## config.mk

```make
export PLATFORM = ihp-sg13g2
export DESIGN_NAME = bg_rle_fetch_flat
export DESIGN_NICKNAME = d
export VERILOG_FILES = /design/src/rtl/bg_rle_fetch_if.sv /design/src/rtl/bg_rle_fetch.sv /design/src/flat_wrapper.sv
export SDC_FILE = /design/constraint.sdc
export NUM_CORES = 1
export LEC_CHECK = 0
export BUFFER_PORTS_ARGS = -buffer_cell sg13g2_buf_2
export CORE_MARGIN = 20
export CORE_UTILIZATION = 28
export DETAILED_ROUTE_END_ITERATION = 6
export PLACE_DENSITY = 0.53
export SKIP_LAST_GASP = 1
export SYNTH_ARGS = -nofsm -noshare
export SYNTH_HDL_FRONTEND = slang
export SYNTH_SLANG_ARGS = --single-unit
```

## constraint.sdc

```tcl
create_clock -name clk -period 2.3 [get_ports clk]
set_input_delay 0.23 -clock clk [delete_from_list [all_inputs] [get_ports clk]]
set_output_delay 0.23 -clock clk [all_outputs]
set_load 0.005 [all_outputs]
```

## src/rtl/bg_rle_fetch_if.sv

```systemverilog
// bg_rle_fetch_if: bundles the VGA-timing, ROM and decoder-facing signals of bg_rle_fetch.
//   frame_start  start-of-frame pulse              (to fetcher)
//   pix_en       one pulse per consumed pixel      (to fetcher)
//   rom_addr     registered ROM read address       (from fetcher)
//   rom_data     ROM word {run, idx}, 1-clk latency (to fetcher)
//   pre_bg_pixel palette index to the decoder      (from fetcher)
//   pix_valid    pre_bg_pixel holds a run pixel    (from fetcher)
//   underrun     sticky pixel-starvation flag      (from fetcher)
//   fmt_err      sticky run-crossed-line flag      (from fetcher)
// master: the fetcher; slave: its environment (timing block, ROM, decoder).
interface bg_rle_fetch_if #(
  parameter int unsigned IDX_W  = 5,
  parameter int unsigned RUN_W  = 7,
  parameter int unsigned ADDR_W = 15
);
  logic                   frame_start;
  logic                   pix_en;
  logic [ADDR_W-1:0]      rom_addr;
  logic [RUN_W+IDX_W-1:0] rom_data;
  logic [IDX_W-1:0]       pre_bg_pixel;
  logic                   pix_valid;
  logic                   underrun;
  logic                   fmt_err;

  modport master (
    input  frame_start, pix_en, rom_data,
    output rom_addr, pre_bg_pixel, pix_valid, underrun, fmt_err
  );

  modport slave (
    output frame_start, pix_en, rom_data,
    input  rom_addr, pre_bg_pixel, pix_valid, underrun, fmt_err
  );
endinterface

```

## src/rtl/bg_rle_fetch.sv

```systemverilog
// bg_rle_fetch: reads a run-length-encoded background from a synchronous ROM in raster order,
// replicates every pixel SCALE times horizontally and every source line SCALE times
// vertically, and presents one palette index per pix_en to the background decoder.
// Ports:
//   clk  system clock
//   rst  asynchronous active-high reset
//   bus  bg_rle_fetch_if.master: frame_start/pix_en in, rom_addr out, rom_data in,
//        pre_bg_pixel/pix_valid/underrun/fmt_err out
// Optional build macro BG_RLE_LINE_CHECK_EN: when defined, fmt_err flags a run whose length
// overruns its source line; otherwise fmt_err is tied low. Pixel output is identical either way.
module bg_rle_fetch #(
  parameter int unsigned IDX_W  = 5,
  parameter int unsigned RUN_W  = 7,
  parameter int unsigned ADDR_W = 15,
  parameter int unsigned IMG_W  = 320,
  parameter int unsigned IMG_H  = 240,
  parameter int unsigned SCALE  = 2
) (
  input logic            clk,
  input logic            rst,
  bg_rle_fetch_if.master bus
);

  localparam int unsigned XW = (IMG_W > 1) ? $clog2(IMG_W) : 1;
  localparam int unsigned YW = (IMG_H > 1) ? $clog2(IMG_H) : 1;
  localparam int unsigned SW = (SCALE > 1) ? $clog2(SCALE) : 1;

  localparam logic [XW-1:0] XLast = XW'(IMG_W - 1);
  localparam logic [YW-1:0] YLast = YW'(IMG_H - 1);
  localparam logic [SW-1:0] SLast = SW'(SCALE - 1);

  typedef enum logic [2:0] {StIdle, StFetch, StLoad, StRun, StDone} state_e;

  state_e             state_q, state_d;
  logic [ADDR_W-1:0]  rom_addr_q, rom_addr_d;
  logic [ADDR_W-1:0]  line_base_q, line_base_d;
  logic [RUN_W-1:0]   run_cnt_q, run_cnt_d;
  logic [SW-1:0]      hsub_q, hsub_d;
  logic [XW-1:0]      src_x_q, src_x_d;
  logic [SW-1:0]      vsub_q, vsub_d;
  logic [YW-1:0]      src_y_q, src_y_d;
  logic [IDX_W-1:0]   pixel_q, pixel_d;
  logic               valid_q, valid_d;
  logic               underrun_q, underrun_d;

  logic               hsub_wrap;
  logic               line_end;

  assign hsub_wrap = (hsub_q == SLast);
  assign line_end  = (src_x_q == XLast);

  always_comb begin
    state_d     = state_q;
    rom_addr_d  = rom_addr_q;
    line_base_d = line_base_q;
    run_cnt_d   = run_cnt_q;
    hsub_d      = hsub_q;
    src_x_d     = src_x_q;
    vsub_d      = vsub_q;
    src_y_d     = src_y_q;
    pixel_d     = pixel_q;
    valid_d     = valid_q;
    underrun_d  = underrun_q;

    if (bus.frame_start) begin
      // Restart wins over everything, including a coincident pix_en.
      state_d     = StFetch;
      rom_addr_d  = '0;
      line_base_d = '0;
      run_cnt_d   = '0;
      hsub_d      = '0;
      src_x_d     = '0;
      vsub_d      = '0;
      src_y_d     = '0;
      valid_d     = 1'b0;
      underrun_d  = 1'b0;
    end else begin
      unique case (state_q)
        StFetch: begin
          state_d = StLoad;
          if (bus.pix_en) underrun_d = 1'b1;
        end
        StLoad: begin
          run_cnt_d = bus.rom_data[RUN_W+IDX_W-1 -: RUN_W];
          pixel_d   = bus.rom_data[IDX_W-1:0];
          valid_d   = 1'b1;
          state_d   = StRun;
          if (bus.pix_en) underrun_d = 1'b1;
        end
        StRun: begin
          if (bus.pix_en) begin
            if (!hsub_wrap) begin
              hsub_d = hsub_q + 1'b1;
            end else begin
              hsub_d = '0;
              if (line_end) begin
                // Line end truncates whatever is left of the current run.
                valid_d = 1'b0;
                src_x_d = '0;
                if (vsub_q != SLast) begin
                  vsub_d     = vsub_q + 1'b1;
                  rom_addr_d = line_base_q;
                  state_d    = StFetch;
                end else if (src_y_q != YLast) begin
                  vsub_d      = '0;
                  src_y_d     = src_y_q + 1'b1;
                  rom_addr_d  = rom_addr_q + 1'b1;
                  line_base_d = rom_addr_q + 1'b1;
                  state_d     = StFetch;
                end else begin
                  state_d = StDone;
                end
              end else if (run_cnt_q == '0) begin
                valid_d    = 1'b0;
                src_x_d    = src_x_q + 1'b1;
                rom_addr_d = rom_addr_q + 1'b1;
                state_d    = StFetch;
              end else begin
                src_x_d   = src_x_q + 1'b1;
                run_cnt_d = run_cnt_q - 1'b1;
              end
            end
          end
        end
        StIdle, StDone: begin
          valid_d = 1'b0;
        end
        default: state_d = StIdle;
      endcase
    end
  end

  always_ff @(posedge clk or posedge rst) begin
    if (rst) begin
      state_q     <= StIdle;
      rom_addr_q  <= '0;
      line_base_q <= '0;
      run_cnt_q   <= '0;
      hsub_q      <= '0;
      src_x_q     <= '0;
      vsub_q      <= '0;
      src_y_q     <= '0;
      pixel_q     <= '0;
      valid_q     <= 1'b0;
      underrun_q  <= 1'b0;
    end else begin
      state_q     <= state_d;
      rom_addr_q  <= rom_addr_d;
      line_base_q <= line_base_d;
      run_cnt_q   <= run_cnt_d;
      hsub_q      <= hsub_d;
      src_x_q     <= src_x_d;
      vsub_q      <= vsub_d;
      src_y_q     <= src_y_d;
      pixel_q     <= pixel_d;
      valid_q     <= valid_d;
      underrun_q  <= underrun_d;
    end
  end

  assign bus.rom_addr     = rom_addr_q;
  assign bus.pre_bg_pixel = pixel_q;
  assign bus.pix_valid    = valid_q;
  assign bus.underrun     = underrun_q;

`ifdef BG_RLE_LINE_CHECK_EN
  logic fmt_err_q;
  logic fmt_set;

  // A non-zero residual run count at a line end means the run overran the line.
  assign fmt_set = !bus.frame_start && (state_q == StRun) && bus.pix_en && hsub_wrap &&
                   line_end && (run_cnt_q != '0);

  always_ff @(posedge clk or posedge rst) begin
    if (rst) begin
      fmt_err_q <= 1'b0;
    end else if (bus.frame_start) begin
      fmt_err_q <= 1'b0;
    end else if (fmt_set) begin
      fmt_err_q <= 1'b1;
    end
  end

  assign bus.fmt_err = fmt_err_q;
`else
  assign bus.fmt_err = 1'b0;
`endif

endmodule

```

## src/flat_wrapper.sv

```systemverilog
// flat-port wrapper written by rule: the top's interface ports become plain ports
module bg_rle_fetch_flat 
#(
  parameter int unsigned IDX_W  = 5,
  parameter int unsigned RUN_W  = 7,
  parameter int unsigned ADDR_W = 15,
  parameter int unsigned IMG_W  = 320,
  parameter int unsigned IMG_H  = 240,
  parameter int unsigned SCALE  = 2
)
  (clk, rst, bus_frame_start, bus_pix_en, bus_rom_data, bus_rom_addr, bus_pre_bg_pixel, bus_pix_valid, bus_underrun, bus_fmt_err);
  bg_rle_fetch_if #(.IDX_W(IDX_W), .RUN_W(RUN_W), .ADDR_W(ADDR_W)) bus_i ();
  input logic clk;
  input logic rst;
  input wire logic [$bits(bus_i.frame_start)-1:0] bus_frame_start;
  input wire logic [$bits(bus_i.pix_en)-1:0] bus_pix_en;
  input wire logic [$bits(bus_i.rom_data)-1:0] bus_rom_data;
  output wire logic [$bits(bus_i.rom_addr)-1:0] bus_rom_addr;
  output wire logic [$bits(bus_i.pre_bg_pixel)-1:0] bus_pre_bg_pixel;
  output wire logic [$bits(bus_i.pix_valid)-1:0] bus_pix_valid;
  output wire logic [$bits(bus_i.underrun)-1:0] bus_underrun;
  output wire logic [$bits(bus_i.fmt_err)-1:0] bus_fmt_err;
  assign bus_i.frame_start = bus_frame_start;
  assign bus_i.pix_en = bus_pix_en;
  assign bus_i.rom_data = bus_rom_data;
  assign bus_rom_addr = bus_i.rom_addr;
  assign bus_pre_bg_pixel = bus_i.pre_bg_pixel;
  assign bus_pix_valid = bus_i.pix_valid;
  assign bus_underrun = bus_i.underrun;
  assign bus_fmt_err = bus_i.fmt_err;
  bg_rle_fetch #(.IDX_W(IDX_W), .RUN_W(RUN_W), .ADDR_W(ADDR_W), .IMG_W(IMG_W), .IMG_H(IMG_H), .SCALE(SCALE)) u_core (.clk(clk), .rst(rst), .bus(bus_i));
endmodule
```

## ihp-sg13g2_excerpts/config.mk

```make
# Some lines of ihp-sg13g2/config.mk
# A value set with ?= is a default, which the design's own settings replace.
export DONT_USE_CELLS += \
sg13g2_lgcp_1 \
sg13g2_sighold \
sg13g2_slgcp_1 \
sg13g2_dfrbp_2
export CORE_MARGIN ?= 17.5
export PLACE_DENSITY ?= 0.65
export MIN_ROUTING_LAYER    ?= Metal2
export MAX_ROUTING_LAYER    ?= Metal5
```

## ihp-sg13g2_excerpts/tech.lef

```lef
# Some lines of ihp-sg13g2/lef/sg13g2_tech.lef
LAYER Metal2
  TYPE ROUTING ;
  DIRECTION VERTICAL ;
  PITCH 0.48 ;
  WIDTH 0.20 ;
END Metal2
LAYER Metal3
  TYPE ROUTING ;
  DIRECTION HORIZONTAL ;
  PITCH 0.42 ;
  WIDTH 0.20 ;
END Metal3
LAYER Metal4
  TYPE ROUTING ;
  DIRECTION VERTICAL ;
  PITCH 0.48 ;
  WIDTH 0.20 ;
END Metal4
LAYER Metal5
  TYPE ROUTING ;
  DIRECTION HORIZONTAL ;
  PITCH 0.42 ;
  WIDTH 0.20 ;
END Metal5
# Some lines of ihp-sg13g2/lef/sg13g2_stdcell.lef
SITE CoreSite
  CLASS CORE ;
  SIZE 0.48 BY 3.78 ;
END CoreSite
```

## ihp-sg13g2_excerpts/setRC.tcl

```tcl
# Some lines of ihp-sg13g2/setRC.tcl
# kohm/um and pF/um, for estimates until the routed wires are extracted.
set_layer_rc -layer Metal2 -resistance 2.53519E-03 -capacitance 1.69121E-04
set_layer_rc -layer Metal3 -resistance 1.54329E-03 -capacitance 1.82832E-04
set_layer_rc -layer Metal4 -resistance 6.31424E-04 -capacitance 1.66454E-04
set_layer_rc -layer Metal5 -resistance 6.84051E-04 -capacitance 8.57431E-05
set_wire_rc -signal -resistance 2.07259E-03 -capacitance 1.73072E-04
set_wire_rc -clock -resistance 2.48603E-03 -capacitance 1.44812E-04
```

## ihp-sg13g2_excerpts/cells.lib

```liberty
/* An excerpt, not the whole library; the values are those that the flow read. It holds, for a
   selection of cell families, the type with the most instances after synthesis of the first run.
   Some cells of the worst setup path after synthesis of the first run are included. Some of that
   path's arcs have their delay table, in full. Of an arc's conditions, only those that set its
   delay on the path are kept. Everything else is left out. */
/* ihp-sg13g2/lib/sg13g2_stdcell_typ_1p20V_25C.lib */
library (sg13g2_stdcell_typ_1p20V_25C) {
  delay_model : table_lookup;
  capacitive_load_unit (1,pf);
  leakage_power_unit : "1pW";
  time_unit : "1ns";
  voltage_unit : "1V";
  nom_temperature : 25;
  nom_voltage : 1.2;
  operating_conditions (sg13g2_stdcell_typ_1p20V_25C) {
    process : 1;
    temperature : 25;
    voltage : 1.2;
  }
  lu_table_template (TIMING_DELAY_7x7ds1) {
    variable_1 : input_net_transition;
    variable_2 : total_output_net_capacitance;
  }
  cell (sg13g2_a22oi_1) {
    area : 10.8486;
    pin (Y) {
      direction : "output";
      function : "!((A1*A2)+(B1*B2))";
      max_capacitance : 0.3;
      timing () {
        related_pin : "A2";
        timing_sense : negative_unate;
        timing_type : combinational;
        when : "(A1 * B1)";
        cell_fall (TIMING_DELAY_7x7ds1) {
          index_1 ("0.0186, 0.0966, 0.174, 0.3294, 0.6408, 1.263, 2.5074");
          index_2 ("0.001, 0.0234, 0.039, 0.0648, 0.108, 0.18, 0.3");
          values ( \
            "0.0483823, 0.143352, 0.207556, 0.313234, 0.489833, 0.783476, 1.27286", \
            "0.0785711, 0.180684, 0.24529, 0.35105, 0.527692, 0.821877, 1.31111", \
            "0.0991092, 0.213344, 0.280313, 0.387183, 0.563914, 0.857796, 1.34772", \
            "0.128457, 0.267354, 0.341973, 0.455268, 0.635353, 0.929886, 1.41931", \
            "0.169431, 0.35269, 0.443231, 0.572798, 0.768603, 1.07312, 1.56514", \
            "0.22376, 0.479604, 0.596449, 0.759849, 0.99071, 1.33081, 1.84813", \
            "0.296955, 0.653392, 0.818748, 1.03711, 1.3335, 1.7479, 2.33821" \
          );
        }
      }
    }
    pin (A1) {
      direction : "input";
      capacitance : 0.00310361;
    }
    pin (A2) {
      direction : "input";
      capacitance : 0.00309569;
    }
    pin (B1) {
      direction : "input";
      capacitance : 0.00303787;
    }
    pin (B2) {
      direction : "input";
      capacitance : 0.00301539;
    }
  }
  cell (sg13g2_dfrbpq_1) {
    area : 48.9888;
    cell_leakage_power : 510.516;
    pin (Q) {
      direction : "output";
      function : "IQ";
      max_capacitance : 0.3;
      timing () {
        related_pin : "CLK";
        timing_sense : non_unate;
        timing_type : rising_edge;
        cell_rise (TIMING_DELAY_7x7ds1) {
          index_1 ("0.0186, 0.0966, 0.174, 0.3294, 0.6408, 1.263, 2.5074");
          index_2 ("0.001, 0.0234, 0.039, 0.0648, 0.108, 0.18, 0.3");
          values ( \
            "0.156312, 0.221556, 0.264872, 0.336742, 0.456284, 0.655461, 0.98727", \
            "0.193883, 0.259702, 0.303134, 0.374646, 0.494267, 0.693571, 1.02603", \
            "0.219552, 0.28525, 0.328671, 0.400172, 0.519756, 0.718981, 1.05283", \
            "0.258003, 0.323679, 0.367198, 0.438686, 0.558207, 0.75734, 1.0894", \
            "0.313349, 0.378983, 0.422406, 0.494019, 0.613563, 0.812697, 1.14462", \
            "0.389671, 0.455303, 0.498808, 0.570266, 0.689911, 0.889149, 1.22102", \
            "0.492522, 0.55849, 0.601935, 0.673454, 0.793027, 0.992345, 1.32417" \
          );
        }
      }
    }
    pin (CLK) {
      direction : "input";
      capacitance : 0.00276968;
    }
    pin (D) {
      direction : "input";
      capacitance : 0.00141962;
    }
    pin (RESET_B) {
      direction : "input";
      capacitance : 0.00508666;
    }
    ff (IQ,IQN) {
      clear : "RESET_B'";
      clocked_on : "CLK";
      next_state : "D";
    }
  }
  cell (sg13g2_nand2_1) {
    area : 7.2576;
    cell_leakage_power : 81.2456;
    pin (Y) {
      direction : "output";
      function : "!(A*B)";
      max_capacitance : 0.3;
    }
    pin (A) {
      direction : "input";
      capacitance : 0.00288593;
    }
    pin (B) {
      direction : "input";
      capacitance : 0.00297812;
    }
  }
  cell (sg13g2_nor2_1) {
    area : 7.2576;
    cell_leakage_power : 82.9235;
    pin (Y) {
      direction : "output";
      function : "!(A+B)";
      max_capacitance : 0.3;
    }
    pin (A) {
      direction : "input";
      capacitance : 0.00304068;
    }
    pin (B) {
      direction : "input";
      capacitance : 0.00291906;
    }
  }
  cell (sg13g2_nor3_2) {
    area : 16.3296;
    pin (Y) {
      direction : "output";
      function : "!(A+B+C)";
      max_capacitance : 0.6;
      timing () {
        related_pin : "B";
        timing_sense : negative_unate;
        timing_type : combinational;
        cell_rise (TIMING_DELAY_7x7ds1) {
          index_1 ("0.0186, 0.0966, 0.174, 0.3294, 0.6408, 1.263, 2.5074");
          index_2 ("0.001, 0.0468, 0.078, 0.1296, 0.216, 0.36, 0.6");
          values ( \
            "0.0646975, 0.269395, 0.406645, 0.633352, 1.01275, 1.64505, 2.69874", \
            "0.0892436, 0.298488, 0.43628, 0.663492, 1.04352, 1.67575, 2.72967", \
            "0.103805, 0.324675, 0.46273, 0.689967, 1.07028, 1.70316, 2.75697", \
            "0.121817, 0.374676, 0.516109, 0.744561, 1.12484, 1.75806, 2.81241", \
            "0.144463, 0.459076, 0.61494, 0.853322, 1.23753, 1.87139, 2.92623", \
            "0.178861, 0.584793, 0.771326, 1.04058, 1.44919, 2.09473, 3.1501", \
            "0.233236, 0.762208, 1.00207, 1.33103, 1.8054, 2.50736, 3.5984" \
          );
        }
      }
    }
    pin (A) {
      direction : "input";
      capacitance : 0.00575969;
    }
    pin (B) {
      direction : "input";
      capacitance : 0.0057518;
    }
    pin (C) {
      direction : "input";
      capacitance : 0.00557185;
    }
  }
  cell (sg13g2_o21ai_1) {
    area : 9.072;
    cell_leakage_power : 126.64;
    pin (Y) {
      direction : "output";
      function : "!((A1+A2)*B1)";
      max_capacitance : 0.3;
    }
    pin (A1) {
      direction : "input";
      capacitance : 0.00337155;
    }
    pin (A2) {
      direction : "input";
      capacitance : 0.0033406;
    }
    pin (B1) {
      direction : "input";
      capacitance : 0.00320963;
    }
  }
}
```

; Use of the excerpt's cells after synthesis of the first run
[synth_cell_usage]
columns = cell_type, n, area_um2
row1 = dfrbpq_1, 66, 3233.3
row2 = o21ai_1, 46, 417.3
row3 = nor2_1, 39, 283.0
row4 = nand2_1, 30, 217.7
row5 = a22oi_1, 17, 184.4
row6 = nor3_2, 12, 196.0
row7 = other types (32), 253, 2837.7
row8 = all cells, 463, 7369.5

; Slew, load and delay along the worst setup path after synthesis of the first run
; No wires, ideal clock.
[synth_launch]
path_kind = register to register
launch_clk_at_ns = 0.0000
[synth_path_arcs]
columns = cell_type, arc, edge_in_out, input_transition_ns, fanout, load_cap_pF, arc_delay_ns, t_out_ns
row1 = dfrbpq_1, CLK->Q, rise->rise, 0.0000, 1, 0.0087, 0.1698, 0.1698
row2 = buf_8, A->X, rise->rise, 0.0467, 6, 0.0210, 0.0774, 0.2471
row3 = nand4_1, B->Y, rise->fall, 0.0253, 2, 0.0057, 0.1108, 0.3580
row4 = or4_1, C->X, fall->fall, 0.1057, 3, 0.0118, 0.2363, 0.5943
row5 = nor3_2, B->Y, fall->rise, 0.0701, 5, 0.0170, 0.1535, 0.7478
row6 = or2_1, B->X, rise->rise, 0.1619, 1, 0.0087, 0.1275, 0.8753
row7 = buf_8, A->X, rise->rise, 0.0496, 5, 0.0213, 0.0789, 0.9542
row8 = buf_8, A->X, rise->rise, 0.0256, 10, 0.0313, 0.0711, 1.0253
row9 = a22oi_1, A2->Y, rise->fall, 0.0293, 1, 0.0031, 0.0616, 1.0869
row10 = o21ai_1, B1->Y, fall->rise, 0.0610, 1, 0.0014, 0.0408, 1.1277
[synth_path_end]
arrival_time_ns = 1.1277
t_required_ns = 2.1728
setup_slack_ns = 1.0451

==> metrics.md, run 1 <==
| Metric | Value |
|---|---|
| Routed WL | `14.0 mm` |
| WL/cell | `26.4 um` |
| Register Area | `3230 sq um` |
| Setup ws final | `0.530 ns` |
| Post-DP Area | `7470 sq um` |
| Main synth FF type | `dfrbpq_1` |
| Global-route wire length before repair | `22.2 mm` |
| Number of global-route vias before repair | `3520` |
| Pins over their fanout limit | `1` |
| Post-layout minimum cycle time | `1.77 ns` |
| CP required | `2.47 ns` |
| Psw | `0.949 mW` |
| Cell count of the worst hold path | `3` |
| Yosys reg bits | `66` |
| Share of cells above drive strength 1 | `0.189` |
| DRC violations left | `0` |
| Die area | `40900 sq um` |
| Net Sw Frac | `0.233` |
| Max Clock Freq | `565 MHz` |
| R2R Setup Slk | `0.53 ns` |
| Die height | `202 um` |
| Total track usage | `0.0463` |
| First-pass iteration count of the detailed router | `4` |
| Slew margin rel. | `0.833` |
| GRT busiest layer | `Metal2` |
| Via count | `3434` |
| Comb pwr share | `0.174` |
| Metal4 Use GR | `0` |
| TritonCTS buffer count | `17` |
| Max rail drop VDD | `8580 uV` |
| Inst Count DP | `499` |
| CTS tree | `built` |
| Metal3 WL post-DR | `6.78 mm` |
| Setup Skew | `0.00745 ns` |
| Number of well taps | `0` |
| Critical path class | `reg -> reg` |
| FF-to-FF End | `u_core.bus.rom_addr[5]$_DFFE_PP0P_` |
| Status | `finished, violations left` |
| CP Launch Type | `register` |
| Remaining Overflow, GRT | `0` |
| Setup_tns | `0 ns` |
| Syn nets | `479` |
| Worst-Skew Late Latency | `0.30 ns` |
| Die W | `202 um` |
| Synth warn | `1` |
| Reg power frac | `0.459` |
| Failing checks | `max-fanout violations` |
| Largest net degree at the start of global routing | `17` |
| Initial core utilization | `0.287` |
| Syn Area/Cell | `15.9 sq um` |
| Post-synthesis cell count | `463` |
| Leakage | `1120 nW` |
| Area occupied by multi-input gates | `3500 sq um` |
| Final period utilization | `0.769` |
| Tightest Pin Transition | `0.418 ns` |
| Post-Layout Cell Count | `530` |
| Endpoints failing setup | `0` |
| Final Hold Vio Count | `0` |
| Core Area | `25700 sq um` |
| Worst r2r path cells | `9` |
| IO Count | `39` |
| Site Rows | `42` |
| CP Data Arrival Time | `1.94 ns` |
| Metal2 GRT Util | `0.107` |
| Antenna cell count | `0` |
| Layout fillers | `1718` |
| R2r startpoint | `u_core.src_x_q[0]$_DFFE_PP0P_` |
| Initial antenna violation count | `0` |
| Final slew viol count | `0` |
| Placer Congestion | `0.516` |
| Post-Syn Area | `7370 sq um` |
| Distinct cell type count after synthesis | `38` |
| Overall Power | `4.07 mW` |
| CTS Hold Bufs | `0` |
| Hold Crit Class | `in -> reg` |
| Metal4 WL post-DR | `128 um` |
| RSZ-0062 raised after global routing | `false` |
| CP Capture Type | `register` |
| Max-cap viol count | `0` |
| Hold path startpoint | `bus_rom_data[11]` |
| Register area share after synthesis | `0.439` |
| Metal3 usage | `0.0805` |
| Worst Hold End | `u_core.run_cnt_q[6]$_DFFE_PP0P_` |
| Clock sink count | `66` |
| Worst slack at placement | `0.578 ns` |
| Vias/cell | `6.48` |
| PD cells | `491 nW/um^2` |
| Root buf cell | `buf_8` |
| Routed Antenna Nets | `0` |
| Final-stage net count | `534` |
| Reg clk slew, reported paths | `0.03 ns` |
| Worst-case clock buffer depth | `2` |
| Critical-path maximum fanout | `8` |
| IO buf count | `37` |
| Cts repair resizes | `0` |
| Fin area | `8300 sq um` |
| Htree depth | `4` |
| Initial DRC count | `178` |
| Cell internal pwr | `3.12 mW` |
| Clock share of power | `0.367` |
| Post-CTS setup repair buffer count | `0` |
| Hpwl dp | `10.5 mm` |
| Area grow syn2layout | `12.6%` |
| WL Metal2 | `7.08 mm` |
==> metrics by stage <==
stage               utilization  hold slack [ns]
global route              0.323            0.107
finish                    0.323            0.130
global placement          0.291            0.290
CTS                       0.323            0.103
detailed placement        0.291            0.291
floorplan                     -            0.278
==> cells in the mapped netlist, drive strengths merged, types with 3 or more instances <==
cell,n,area share
nand3,7,0.0086
nand3b,4,0.0069
xor2,12,0.024
nor2,62,0.072
nand2,31,0.031
a21o,6,0.010
a22oi,17,0.025
mux2,13,0.032
nor3,36,0.056
and2,6,0.0076
buf,42,0.073
or2,6,0.0079
xnor2,13,0.026
nor4,8,0.016
inv,18,0.013
o21ai,46,0.057
and3,3,0.0052
dfrbpq,66,0.44
nand4,13,0.019
nor2b,15,0.018
a21oi,28,0.035
nand2b,6,0.0081
or4,3,0.0062
==> cells in the final DEF (no fill, tap or decap), drive strengths merged, types with 8 or more instances in the layout <==
cell type / instances
nor2: 62
o21ai: 46
mux2: 13
nor3: 36
buf: 95
xor2: 12
xnor2: 13
nand2: 31
nor4: 8
a21oi: 28
a22oi: 17
inv: 32
dfrbpq: 66
nand4: 13
nor2b: 15
==> registers in the layout (all words and copies together), names as in the netlist <==
name                     flops
u_core.bus.pix_valid         1
u_core.bus.pre_bg_pixel      5
u_core.bus.rom_addr         15
u_core.bus.underrun          1
u_core.hsub_q                1
u_core.line_base_q          15
u_core.run_cnt_q             7
u_core.src_x_q               9
u_core.src_y_q               8
u_core.state_q               3
u_core.vsub_q                1
==> final cells by class <==
class,count,area share
multi-input cells,336,0.421
flip-flops and latches,66,0.390
clock buffers,17,0.0903
repair buffers,78,0.0766
inverters,18,0.0118
clock inverters,14,0.00919
tie cells,1,0.000875
==> cell families after synthesis <==
kind of cell / after synthesis / share of synthesized area
AOI/OAI and AO/OA: 98 / 0.129
xor gates and xnor gates: 25 / 0.0492
buffers and inverters: 60 / 0.0859
DFF: 66 / 0.439
muxes: 13 / 0.0320
other: 1 / 0.000985
and+or+nand+nor: 200 / 0.264
==> power groups by stage <==
stage,combinational [mW],sequential [mW],clock (mW)
after floorplan,0.569,1.83,0
after global placement,0.709,1.88,0
after detailed placement,0.710,1.88,0
after CTS,0.716,1.87,1.52
after global routing,0.788,1.88,1.57
final,0.709,1.87,1.50
==> how the worst max path moves through the flow <==
stage                                  start                                  to  slack, ns  cells past startpoint
3_3_place_gp                 bus_frame_start   u_core.line_base_q[0]$_DFFE_PP0P_       0.62                      9
6_report       u_core.src_x_q[0]$_DFFE_PP0P_  u_core.bus.rom_addr[5]$_DFFE_PP0P_       0.53                      9
3_5_place_dp   u_core.src_x_q[1]$_DFFE_PP0P_  u_core.bus.rom_addr[5]$_DFFE_PP0P_       0.58                      9
5_1_grt        u_core.src_x_q[0]$_DFFE_PP0P_  u_core.bus.rom_addr[5]$_DFFE_PP0P_       0.37                      9
4_1_cts        u_core.src_x_q[1]$_DFFE_PP0P_  u_core.bus.rom_addr[5]$_DFFE_PP0P_       0.54                      9
2_1_floorplan                            rst    u_core.bus.pix_valid$_DFFE_PP0P_       0.71                      1
==> worst max-delay path: stages, from the launching register on <==
cell	delay, ns
dfrbpq_1	0.22
nand4_1	0.21
nor4_2	0.19
buf_1	0.21
and2_1	0.25
buf_1	0.19
buf_1	0.15
nor3_1	0.06
a21oi_1	0.10
o21ai_1	0.07
==> per-layer routing <==
metal | up-vias | share of wire
Metal2 | 1639 | 0.51
Metal1 | 1761 | -
Metal4 | 0 | 0.0092
Metal3 | 34 | 0.48
Metal5 | - | 0
No activity file was read; power rests on OpenSTA's default activity.
==> run 2: changes to the inputs <==
clock period = 1.65 ns   (was 2.3 ns; I/O delays follow)
==> run 2 against run 1 <==
  * The flow still finishes with violations (max-fanout violations)
  * Count of clock-buffer cells in the layout unchanged
  * Sequential share of layout area shrank 0.55 points
  * Core utilization is 0.46 points higher
  * Design area grew 1.4%
  * Global-route usage grew 0.15 points
  * Hold slack worse by 0.083 ns
  * Largest cell class unchanged
==> metrics.md, run 2 (synthesis gave the netlist of run 1 again) <==
| Metric | Value |
|---|---|
| Status | `finished, violations left` |
| Failing checks | `max-fanout violations` |
| Commonest cells after routing, fill and taps aside | `dfrbpq_1, o21ai_1, buf_2, buf_1, nor2_1` |
| Die area | `40900 sq um (unchanged)` |
| RSZ-0062 raised after global routing | `false` |
| Max rail drop VDD | `6850 uV (-20%)` |
| Reg clk slew, reported paths | `0.03 ns (about the same)` |
| Global-route wire length before repair | `23.1 mm (+4.1%)` |
| R2R Setup Slk | `0.12 ns (-0.41 ns)` |
| CP Capture Type | `register` |
| Psw | `1.32 mW (+39%)` |
| Critical-path maximum fanout | `8 (unchanged)` |
| Routed Antenna Nets | `0 (unchanged)` |
| Net Sw Frac | `0.232 (-0.00137)` |
| Worst setup path startpoint | `u_core.src_y_q[0]$_DFFE_PP0P_` |
| DRC violations left | `0 (unchanged)` |
| IO buf count | `37 (unchanged)` |
| Routed WL | `14.2 mm (+1.6%)` |
| Total track usage | `0.0478 (+0.00148)` |
| Htree depth | `4 (unchanged)` |
| Worst slack at placement | `0.120 ns (-0.457 ns)` |
| Pins over their fanout limit | `1 (unchanged)` |
| Hpwl dp | `10.8 mm (+2.8%)` |
| First-pass iteration count of the detailed router | `4 (unchanged)` |
| Setup Skew | `0.00993 ns (+0.00247 ns)` |
| Comb pwr share | `0.176 (+0.002)` |
| Final Hold Vio Count | `0 (unchanged)` |
| Hold Crit Class | `in -> reg` |
| Vias/cell | `6.30 (-2.8%)` |
| Cell internal pwr | `4.37 mW (+40%)` |
| Number of well taps | `0 (unchanged)` |
| Max Clock Freq | `652 MHz (+15%)` |
| Placer Congestion | `0.515 (-0.14%)` |
| Leakage | `1120 nW (-0.27%)` |
| Final period utilization | `0.930 (+0.161)` |
| Fin area | `8410 sq um (+1.4%)` |
| Initial core utilization | `0.287 (unchanged)` |
| CTS Hold Bufs | `0 (unchanged)` |
| Root buf cell | `buf_8` |
| Worst r2r path cells | `7 (-2)` |
| Die height | `202 um (unchanged)` |
| Site Rows | `42 (unchanged)` |
| Hold path startpoint | `bus_rom_data[11]` |
| Overall Power | `5.69 mW (+40%)` |
| Clock share of power | `0.367 (about the same)` |
| CP required | `1.81 ns (-0.66 ns)` |
| Setup ws final | `0.116 ns (-0.415 ns)` |
| Endpoints failing setup | `0 (unchanged)` |
| Via count | `3413 (-0.61%)` |
| Setup_tns | `0 ns (unchanged)` |
| Number of global-route vias before repair | `3635 (+3.3%)` |
| Max-cap viol count | `0 (unchanged)` |
| Post-CTS setup repair buffer count | `0 (unchanged)` |
| CTS tree | `built` |
| Post-DP Area | `7580 sq um (+1.5%)` |
| PD cells | `676 nW/um^2 (+38%)` |
| Reg power frac | `0.457 (-0.002)` |
| Final-stage net count | `546 (+2.2%)` |
| Share of cells above drive strength 1 | `0.201 (+0.0124)` |
| Worst-case clock buffer depth | `2 (unchanged)` |
| Worst-Skew Late Latency | `0.30 ns (about the same)` |
| Critical path class | `reg -> reg` |
| Clock sink count | `66 (unchanged)` |
| Crit path to | `u_core.bus.rom_addr[8]$_DFFE_PP0P_` |
| Remaining Overflow, GRT | `0 (unchanged)` |
| Largest net degree at the start of global routing | `17 (unchanged)` |
| Initial DRC count | `134 (-25%)` |
| Area grow syn2layout | `14.2%` |
| Final slew viol count | `0 (unchanged)` |
| TritonCTS buffer count | `17 (unchanged)` |
| WL/cell | `26.2 um (-0.68%)` |
| R2r startpoint | `u_core.src_y_q[0]$_DFFE_PP0P_` |
| IO Count | `39 (unchanged)` |
| Antenna cell count | `0 (unchanged)` |
| Die W | `202 um (unchanged)` |
| FF-to-FF End | `u_core.bus.rom_addr[8]$_DFFE_PP0P_` |
| Core Area | `25700 sq um (unchanged)` |
| Post-layout minimum cycle time | `1.53 ns (-0.235 ns)` |
| Slew margin rel. | `0.864 (+0.0303)` |
| Initial antenna violation count | `0 (unchanged)` |
| CP Data Arrival Time | `1.70 ns (-0.24 ns)` |
| Tightest Pin Transition | `0.342 ns (-0.0759 ns)` |
| CP Launch Type | `register` |
| Cts repair resizes | `0 (unchanged)` |
| Most common cell after layout, fill and taps aside | `dfrbpq_1` |
[run 2: cell count changes in the layout (fill, tap and decap cells not counted)]
cell | previous run | this run
buf_2 | 38 | 45
and2_1 | 5 | 4
and2_2 | 1 | 2
buf_1 | 40 | 44
buf_8 | 1 | 2
[run 2: layer usage]
metal,global-route usage,vias to the layer above,routed length (um)
Metal5,0,-,29
Metal4,0,2,173
Metal3,0.0794,38,6650
Metal2,0.116,1593,7350
Metal1,-,1780,-
[run 2: power groups by stage]
stage	logic, mW	registers [mW]	clock network [mW]
2_1_floorplan	0.793	2.55	0
3_3_place_gp	1.00	2.61	0
3_5_place_dp	1.00	2.62	0
4_1_cts	1.01	2.60	2.12
5_1_grt	1.12	2.63	2.20
6_report	1.00	2.60	2.09
[run 2: stage by stage]
| stage | utilization | hold WS (ns) | std cells |
|---|---|---|---|
| finish | 0.328 | 0.0469 | 542 |
| global route | 0.328 | 0.0267 | 542 |
| CTS | 0.327 | 0.0393 | 542 |
| detailed placement | 0.295 | 0.295 | 511 |
| global placement | 0.295 | 0.285 | 511 |
| floorplan | - | 0.275 | 463 |
[run 2: worst min path at each step]
stage	cells after the start	slack [ns]	to
2_1_floorplan	2	0.28	u_core.run_cnt_q[6]$_DFFE_PP0P_
3_3_place_gp	2	0.28	u_core.bus.underrun$_DFFE_PP0P_
3_5_place_dp	2	0.30	u_core.bus.underrun$_DFFE_PP0P_
4_1_cts	3	0.04	u_core.run_cnt_q[6]$_DFFE_PP0P_
5_1_grt	3	0.03	u_core.run_cnt_q[6]$_DFFE_PP0P_
6_report	3	0.05	u_core.run_cnt_q[6]$_DFFE_PP0P_
[run 2: worst max-delay path, stage by stage, from the launching register on]
cell and delay [ns]:
dfrbpq_1 0.25, nand4_1 0.21, or4_1 0.28, nor3_2 0.17, or2_1 0.23, buf_8 0.14
a22oi_1 0.08, o21ai_1 0.05
[run 2: final cells by class]
type / count / area (sq um)
inverters: 18 / 98.0
clock inverters: 14 / 76.2
flip-flops and latches: 66 / 3230
tie cells: 1 / 7.26
fillers: 1694 / 17300
repair buffers: 90 / 751
clock buffers: 17 / 749
multi-input cells: 336 / 3500
